File: config.mk
export PLATFORM = asap7
export DESIGN_NAME = stopwatch_datapath
export DESIGN_NICKNAME = d
export VERILOG_FILES = /design/src/rtl/stopwatch_datapath.sv
export SDC_FILE = /design/constraint.sdc
export NUM_CORES = 1
export LEC_CHECK = 0
export BUFFER_PORTS_ARGS = -buffer_cell BUFx2_ASAP7_75t_R
export CORE_AREA = 0.5 0.5 9.5 9.7
export CORNER = TC
export DETAILED_ROUTE_END_ITERATION = 12
export DIE_AREA = 0 0 10 10.2
export GPL_ROUTABILITY_DRIVEN = 0
export PLACE_DENSITY = 0.75
export SLEW_MARGIN = 25
export SYNTH_ARGS = -nofsm -noshare
export SYNTH_HDL_FRONTEND = slang
export SYNTH_SLANG_ARGS = --single-unit
File: constraint.sdc
# times in ps, capacitances in fF
create_clock -name clk -period 450 [get_ports clk]
set_input_delay 22.5 -clock clk [delete_from_list [all_inputs] [get_ports clk]]
set_output_delay 22.5 -clock clk [all_outputs]
set_load 2 [all_outputs]
File: src/rtl/stopwatch_datapath.sv
// -----------------------------------------------------------------------------
// stopwatch_datapath
//
// Time-keeping datapath for the stopwatch. A clock divider derives a
// centisecond time base from the system clock. On each time-base tick the
// cascaded msec/sec/min/hour counters advance. All carries resolve in a
// single clock edge, so no partially-carried value is ever visible.
// Button handling lives in the control FSM. This block only follows the
// run_stop level and the clear request.
//
// Parameters
//   CLK_FREQ : system clock frequency in Hz
//   TICK_HZ  : time-base rate in Hz (one tick = one centisecond)
//
// Ports
//   clk      : system clock
//   rst      : asynchronous, active-high reset
//   run_stop : 1 = counting, 0 = paused (all state frozen, divider included)
//   clear    : synchronous zeroing of all time state; may be held
//   msec     : centiseconds 0..99   (registered)
//   sec      : seconds      0..59   (registered)
//   min      : minutes      0..59   (registered)
//   hour     : hours        0..23   (registered)
//   tick     : one-cycle pulse on every time-base tick (registered)
//   day_wrap : one-cycle pulse when 23:59:59.99 rolls to 00:00:00.00
// -----------------------------------------------------------------------------
module stopwatch_datapath #(
   parameter int CLK_FREQ = 100_000_000,
   parameter int TICK_HZ  = 100
) (
   input  logic       clk,
   input  logic       rst,
   input  logic       run_stop,
   input  logic       clear,
   output logic [6:0] msec,
   output logic [5:0] sec,
   output logic [5:0] min,
   output logic [4:0] hour,
   output logic       tick,
   output logic       day_wrap
);

   localparam int DIV = CLK_FREQ / TICK_HZ;
   localparam int CW  = (DIV > 1) ? $clog2(DIV) : 1;

   localparam logic [CW-1:0] CNT_LAST = CW'(DIV - 1);
   localparam logic [6:0]    MSEC_MAX = 7'd99;
   localparam logic [5:0]    SEC_MAX  = 6'd59;
   localparam logic [5:0]    MIN_MAX  = 6'd59;
   localparam logic [4:0]    HOUR_MAX = 5'd23;

   // State registers
   logic [CW-1:0] tick_cnt_r;
   logic [6:0]    msec_r;
   logic [5:0]    sec_r;
   logic [5:0]    min_r;
   logic [4:0]    hour_r;
   logic          tick_r;
   logic          day_wrap_r;

   // Combinational next values
   logic          tick_event_s;
   logic [CW-1:0] tick_cnt_next_s;
   logic [6:0]    msec_next_s;
   logic [5:0]    sec_next_s;
   logic [5:0]    min_next_s;
   logic [4:0]    hour_next_s;
   logic          msec_carry_s;
   logic          sec_carry_s;
   logic          min_carry_s;
   logic          hour_carry_s;

   // Time base: a tick fires when the divider sits on its last count while running.
   // Treating any count >= the last value as terminal lets a corrupted divider recover.
   always_comb begin
      tick_event_s    = 1'b0;
      tick_cnt_next_s = tick_cnt_r;
      if (run_stop) begin
         if (tick_cnt_r >= CNT_LAST) begin
            tick_event_s    = 1'b1;
            tick_cnt_next_s = {CW{1'b0}};
         end else begin
            tick_event_s    = 1'b0;
            tick_cnt_next_s = tick_cnt_r + {{(CW-1){1'b0}}, 1'b1};
         end
      end else begin
         tick_event_s    = 1'b0;
         tick_cnt_next_s = tick_cnt_r;
      end
   end

   // Centiseconds: the field always advances on a tick. Out-of-range values are
   // forced to zero without generating a carry.
   always_comb begin
      msec_next_s  = msec_r;
      msec_carry_s = 1'b0;
      if (msec_r > MSEC_MAX) begin
         msec_next_s  = 7'd0;
         msec_carry_s = 1'b0;
      end else if (msec_r == MSEC_MAX) begin
         msec_next_s  = 7'd0;
         msec_carry_s = 1'b1;
      end else begin
         msec_next_s  = msec_r + 7'd1;
         msec_carry_s = 1'b0;
      end
   end

   // Seconds: advance only on a carry from centiseconds. Out-of-range values clear on any tick.
   always_comb begin
      sec_next_s  = sec_r;
      sec_carry_s = 1'b0;
      if (sec_r > SEC_MAX) begin
         sec_next_s  = 6'd0;
         sec_carry_s = 1'b0;
      end else if (msec_carry_s) begin
         if (sec_r == SEC_MAX) begin
            sec_next_s  = 6'd0;
            sec_carry_s = 1'b1;
         end else begin
            sec_next_s  = sec_r + 6'd1;
            sec_carry_s = 1'b0;
         end
      end else begin
         sec_next_s  = sec_r;
         sec_carry_s = 1'b0;
      end
   end

   // Minutes: advance only on a carry from seconds. Out-of-range values clear on any tick.
   always_comb begin
      min_next_s  = min_r;
      min_carry_s = 1'b0;
      if (min_r > MIN_MAX) begin
         min_next_s  = 6'd0;
         min_carry_s = 1'b0;
      end else if (sec_carry_s) begin
         if (min_r == MIN_MAX) begin
            min_next_s  = 6'd0;
            min_carry_s = 1'b1;
         end else begin
            min_next_s  = min_r + 6'd1;
            min_carry_s = 1'b0;
         end
      end else begin
         min_next_s  = min_r;
         min_carry_s = 1'b0;
      end
   end

   // Hours: advance only on a carry from minutes. A carry out of 23 is the day wrap.
   always_comb begin
      hour_next_s  = hour_r;
      hour_carry_s = 1'b0;
      if (hour_r > HOUR_MAX) begin
         hour_next_s  = 5'd0;
         hour_carry_s = 1'b0;
      end else if (min_carry_s) begin
         if (hour_r == HOUR_MAX) begin
            hour_next_s  = 5'd0;
            hour_carry_s = 1'b1;
         end else begin
            hour_next_s  = hour_r + 5'd1;
            hour_carry_s = 1'b0;
         end
      end else begin
         hour_next_s  = hour_r;
         hour_carry_s = 1'b0;
      end
   end

   // Divider register: clear wins over run_stop; frozen while paused.
   always_ff @(posedge clk or posedge rst) begin
      if (rst) begin
         tick_cnt_r <= {CW{1'b0}};
      end else if (clear) begin
         tick_cnt_r <= {CW{1'b0}};
      end else begin
         tick_cnt_r <= tick_cnt_next_s;
      end
   end

   // Time fields: all four update together on the tick edge, so carries never show half-done.
   always_ff @(posedge clk or posedge rst) begin
      if (rst) begin
         msec_r <= 7'd0;
         sec_r  <= 6'd0;
         min_r  <= 6'd0;
         hour_r <= 5'd0;
      end else if (clear) begin
         msec_r <= 7'd0;
         sec_r  <= 6'd0;
         min_r  <= 6'd0;
         hour_r <= 5'd0;
      end else if (tick_event_s) begin
         msec_r <= msec_next_s;
         sec_r  <= sec_next_s;
         min_r  <= min_next_s;
         hour_r <= hour_next_s;
      end
   end

   // Event pulses: low by default, high for the single cycle following a tick edge.
   always_ff @(posedge clk or posedge rst) begin
      if (rst) begin
         tick_r     <= 1'b0;
         day_wrap_r <= 1'b0;
      end else if (clear) begin
         tick_r     <= 1'b0;
         day_wrap_r <= 1'b0;
      end else begin
         tick_r     <= tick_event_s;
         day_wrap_r <= tick_event_s & hour_carry_s;
      end
   end

   assign msec     = msec_r;
   assign sec      = sec_r;
   assign min      = min_r;
   assign hour     = hour_r;
   assign tick     = tick_r;
   assign day_wrap = day_wrap_r;

endmodule
==> results_dict.tcl, run 1 <==
set metrics [dict create \
    crit_fanout 10 \
    power.share.clock_pct 35.1 \
    r2r_cells 6 \
    setup_tns_ps 0 \
    rsz0062_at_grt "no" \
    clock_latency_ps 55 \
    tightest_slew_ps 212 \
    final_area_um2 45.8 \
    diodes 0 \
    holdWs_ps 4.26 \
    num_io_pins 30 \
    grt.total_usage_pct 8.59 \
    avgSynthCellArea_um2 0.136 \
    m4_length_um 58 \
    crit_chain "OR4x1 -> OR4x1 -> OR2x2 -> OR4x1 -> XOR2x2 -> AND2x2" \
    startpoint "tick_cnt_r[3]" \
    ys_ff_latch 46 \
    std_cell_rows 33 \
    holdCritPathClass "in2async" \
    grt_pass1_vias 2551 \
    cts_root_buffer "BUFx2" \
    switchingPower_uw 54.0 \
    vias 2940 \
    slowest_delay_ps 78 \
    dr.pass1.iters 3 \
    endpoint "tick_cnt_r[11]" \
    powerDensity_nw_per_um2 3200 \
    p_comb_share_pct 16.0 \
    nets 373 \
    wl_per_cell_um 1.59 \
    grt_pass1_wl_um 1120 \
    clock_sinks 46 \
    timing.fmax_ghz 2.82 \
    drt_iter0_markers 81 \
    cts_inserted_buffers 5 \
    critPathLaunchType "register" \
    final_util_pct 57.7 \
    max-cap-violations 0 \
    crit_path_frequent_cell "OR4x1" \
    path_clk_slew_ps 39 \
    drv_slew 0 \
    worstPathArrival_ps 393 \
    syn-cell-area_um2 39.6 \
    slew_headroom_pct 33.7 \
    r2r-end "tick_cnt_r[11]" \
    path_class "reg2reg" \
    setup_viol 0 \
    vias_per_cell 6.76 \
    worstReg2RegStart "tick_cnt_r[3]" \
    crit_path_top_delay_cell "DFFASRHQNx1" \
    switching_share_pct 36.8 \
    drt-total-wl_um 692 \
    core_um2 79.4 \
    required_ps 489 \
    seqPwrFrac_pct 48.9 \
    cts_tree "done" \
    die_h_um 10.2 \
    layout-drive-gt1-share_pct 22.8 \
    leakage_uw 0.0317 \
    syn2layout_area_growth_pct 15.7 \
    r2r_slack_ps 95 \
    synth.distinct_cells 33 \
    stdcell_count 435 \
    end_kind "register" \
    cts_max_path_buffers 2 \
    die-area_um2 102 \
    period_share_pct 78.8 \
    synthesis.yosys.warnings 1 \
    fin_crit_ps 355 \
    hold_viol_final 0 \
    die_w_um 10 \
    portBuffers 29 \
    synthCells 292 \
    vdd_ir_drop_max_mv 1.27 \
    status "complete, no violations" \
    place_area_um2 45.2 \
    p_int_uw 92.7 \
    cts_max_level 2 \
    fill_cells 439 \
    initial_core_util_pct 49.9 \
    post-route-drc-count 0 \
    cts_resized 0 \
    grt_max_degree 47 \
    routed-wl-m3_um 357 \
    fin_skew_ps 5.72 \
    numPlacedInstances 427 \
    wl_m2_um 263 \
    grt-ovfl-total 0 \
    drtAntennaViolNets 0 \
    seq_area_frac_synth_pct 44.1 \
    hpwlAfterDp_um 507 \
]
-- cells in the mapped netlist, drive strengths merged --
cell	count	area, µm²
NAND3	2	0.321
XOR2	3	0.481
OA31	1	0.219
NAND2	18	1.57
AO32	7	0.816
AO21	23	2.01
OA22	1	0.146
AOI22	1	0.146
NOR2	16	1.40
OA211	5	0.583
DFFASRHQN	46	17.4
AOI221	1	0.204
OA21	6	0.612
OR4	9	0.933
OAI21	13	1.52
OR3	22	1.92
INV	40	1.75
BUF	6	0.539
AND3	20	1.76
TIEHI	1	0.0437
AOI21	4	0.467
AND4	9	0.919
AOI211	1	0.175
AND5	5	0.583
AND2	12	1.05
OR5	4	0.467
OR2	15	1.34
NOR3	1	0.160
-- per-stage QoR --
step                      power (µW)  setup WS, ps
after floorplan                 93.4           127
after global placement          97.5           110
after detailed placement        97.6           107
after CTS                        147          97.9
after global routing             153          91.0
final                            147          95.3
-- worst min-delay path by stage --
stage	endpoint	slack, ps	startpoint	cells past startpoint
2_1_floorplan	tick_cnt_r[0]	47	run_stop	3
3_3_place_gp	tick_cnt_r[19]	58	tick_cnt_r[19]	1
3_5_place_dp	tick_cnt_r[19]	58	tick_cnt_r[19]	1
4_1_cts	tick_cnt_r[0]	8	run_stop	4
5_1_grt	tick_cnt_r[0]	7	run_stop	4
6_report	tick_cnt_r[1]	4	rst	2
-- placed cells by master, fill, tap and decap left out, types with 2 or more instances in the layout --
cell type,instances
INVx1,39
XOR2x2,3
NAND3x1,2
AND2x2,12
AO32x1,7
BUFx2,37
OR4x1,8
OA21x2,6
AO21x1,23
DFFASRHQNx1,46
OAI21x1,13
OA211x2,5
AND3x1,19
AOI21x1,4
TIEHIx1,46
OR2x2,14
AND5x1,5
AND4x1,9
OR5x1,4
NOR2x1,16
NAND2x1,18
OR3x1,22
-- kinds of logic after synthesis --
| kind of cell | after synthesis | share of synthesized area [%] |
|---|---|---|
| xor gates and xnor gates | 3 | 1.22 |
| DFF | 46 | 44.1 |
| AOI/OAI and AO/OA | 63 | 17.4 |
| buffers and inverters | 46 | 5.78 |
| other | 1 | 0.110 |
| and+or+nand+nor | 133 | 31.4 |
-- what timing repair did --
action                                 4_1_cts  5_1_grt
hold buffers                                 1        0
setup buffers                                0        0
endpoints found under the hold margin        2        0
-- critical path, delay by kind of cell, from the launching register on --
family | cells | cell delay, ps
flops | 1 | 78
simple gates | 5 | 223
xor+xnor | 1 | 36
-- power groups by stage --
stage	registers (µW)	logic, µW	clock network [µW]
after floorplan	74.0	19.4	0
after global placement	74.4	23.1	0
after detailed placement	74.4	23.2	0
after CTS	71.8	23.4	52.2
after global routing	71.9	24.8	55.8
final	71.8	23.4	51.6
-- cell type report --
cell class                 instances  area (µm²)  share of cell area [%]
multi-input combinational        199        19.8                    43.3
sequential                        46        17.4                    38.1
timing repair buffer              31        2.33                    5.09
tie                               46        2.01                    4.39
tap                               66        1.92                    4.20
inverter                          40        1.76                    3.85
clock buffer                       7       0.510                    1.11
-- layer usage --
layer,global-route usage (%),up-vias,part of all wire (%)
M5,1.84,0,1.9
M7,0,-,0
M1,-,1131,-
M4,2.09,19,8.4
M6,0,0,0
M2,19.8,1633,38
M3,18.0,157,52
-- flip-flops by register name, summed over array words and instances (netlist names) --
signal,cells
tick_cnt_r,20
sec,6
hour,5
min,6
day_wrap,1
msec,7
tick,1
Power figures use the tool's default switching activity.
==> run 2: changes to the inputs <==
clock period = 355 ps   (was 450 ps; I/O delays follow)
==> run 2 against run 1 <==
  * Hold slack worse by 3.1 ps
  * Wire length up 0.43%
  * Clock skew up 0.56 ps
==> results_dict.tcl, run 2 (same netlist as run 1, synthesis figures left out) <==
set metrics [dict create \
    status "complete, no violations" \
    powerDensity_nw_per_um2 4170 \
    end_kind "register" \
    fin_skew_ps 6.28 \
    slowest_delay_ps 78 \
    timing.fmax_ghz 3.06 \
    slew_headroom_pct 36.0 \
    portBuffers 29 \
    setup_ws_ps 27.7 \
    clock_sinks 46 \
    holdWs_ps 1.17 \
    nets 381 \
    drt-total-wl_um 695 \
    rsz0062_at_grt "no" \
    vias_per_cell 6.57 \
    critical_path.top_delay_family "simple AND/OR/NAND/NOR gates" \
    grt_pass1_wl_um 1190 \
    mostFrequentLayoutCells "46 x DFFASRHQNx1, 46 x TIEHIx1, 39 x INVx1" \
    grt_max_degree 47 \
    hpwlAfterDp_um 532 \
    vias 2912 \
    cts_tree "done" \
    cts_root_buffer "BUFx2" \
    fill_cells 444 \
    multi_input_area_um2 19.8 \
    period_share_pct 92.2 \
    tightest_slew_ps 205 \
    std_cell_rows 33 \
    hold_viol_final 0 \
    drv_slew 0 \
    core_um2 79.4 \
    worstPathArrival_ps 365 \
    cts_max_level 2 \
    grt.total_usage_pct 8.98 \
    leakage_uw 0.0330 \
    clock_latency_ps 56 \
    num_io_pins 30 \
    vdd_ir_drop_max_mv 1.56 \
    post-route-drc-count 0 \
    place_ws_ps 33.9 \
    setup_viol 0 \
    setup_tns_ps 0 \
    die_w_um 10 \
    path_class "reg2reg" \
    register_area_um2 17.4 \
    largest_reg_flops 20 \
    fin_crit_ps 327 \
    initial_core_util_pct 49.9 \
    dr.pass1.iters 3 \
    path_clk_slew_ps 41 \
    max-cap-violations 0 \
    crit_chain "OR4x1 -> OR4x1 -> OR5x1 -> OR2x2 -> NAND2x1 -> AND3x2" \
    grt_pass1_vias 2750 \
    syn2layout_area_growth_pct 17.5 \
    drt_iter0_markers 69 \
    layout-drive-gt1-share_pct 24.4 \
    crit_path_frequent_cell "OR4x1" \
    die_h_um 10.2 \
    drtAntennaViolNets 0 \
    wl_per_cell_um 1.57 \
    diodes 0 \
    critPathLaunchType "register" \
    post-cts-setup-buffers 0 \
    holdCritPathClass "in2async" \
    die-area_um2 102 \
    grt-ovfl-total 0 \
    crit_path_top_delay_cell "DFFASRHQNx1" \
    regMostFlops "tick_cnt_r" \
    cts_max_path_buffers 2 \
    crit_fanout 4 \
    cts_inserted_buffers 5 \
    required_ps 393 \
    crit_buf_inv 0 \
]
run 2: changes by cell type in the layout (fill, tap and decap cells not counted):
| cell | previous run | this run |
|---|---|---|
| BUFx2 | 37 | 36 |
| BUFx3 | 0 | 8 |
| BUFx8 | 0 | 1 |
| BUFx6f | 1 | 0 |
| INVx3 | 0 | 1 |
run 2: final cells by class:
type | count | share of cell area (%)
Clock buffer | 6 | 1.16
Clock inverter | 1 | 0.157
Inverter | 40 | 3.79
Multi-Input combinational cell | 199 | 42.6
Sequential cell | 46 | 37.5
Tap cell | 66 | 4.14
Tie cell | 46 | 4.32
Timing Repair Buffer | 39 | 6.36
run 2: repair_timing:
item	4_1_cts	5_1_grt
hold endpoints to repair	3	0
gates resized for setup	0	0
hold buffers	2	0
run 2: metrics by stage:
stage	total power, µW	area [µm²]	utilization, %	instances
final	194	46.5	58.6	443
after global routing	203	46.5	58.6	443
after CTS	196	46.5	58.6	443
after detailed placement	124	45.8	57.6	434
after global placement	124	45.8	57.6	434
after floorplan	118	41.6	-	337
run 2: path summary, 6_finish.rpt:
kind / end / slack (ps) / depth (start not counted) / from
min: tick_cnt_r[5] / 1 / 2 / rst
min reg2reg: tick_cnt_r[19] / 59 / 1 / tick_cnt_r[19]
min in group clk: msec[2] / 14 / 4 / clear
max reg2reg: tick_cnt_r[18] / 28 / 6 / tick_cnt_r[3]
max in group asynchronous: sec[2] / 307 / 2 / rst
max: tick_cnt_r[18] / 28 / 6 / tick_cnt_r[3]
run 2: routing by layer:
layer  wire (µm)  global-route usage [%]  vias up  part of all wire [%]
M1             -                       -     1147                     -
M4            47                    2.01       19                   6.8
M7             0                       0        -                     0
M6             0                       0        0                     0
M2           264                    19.8     1617                    38
M3           367                    19.6      129                    53
M5            15                    2.05        0                   2.2
run 2: power breakdown:
group          leakage [µW]  total (µW)  switching, µW  internal (µW)
Clock              0.000657        72.8           47.7           25.1
Sequential          0.00654        91.0           3.58           87.4
Combinational        0.0258        30.2           19.5           10.7
Total                0.0330         194           70.8            123
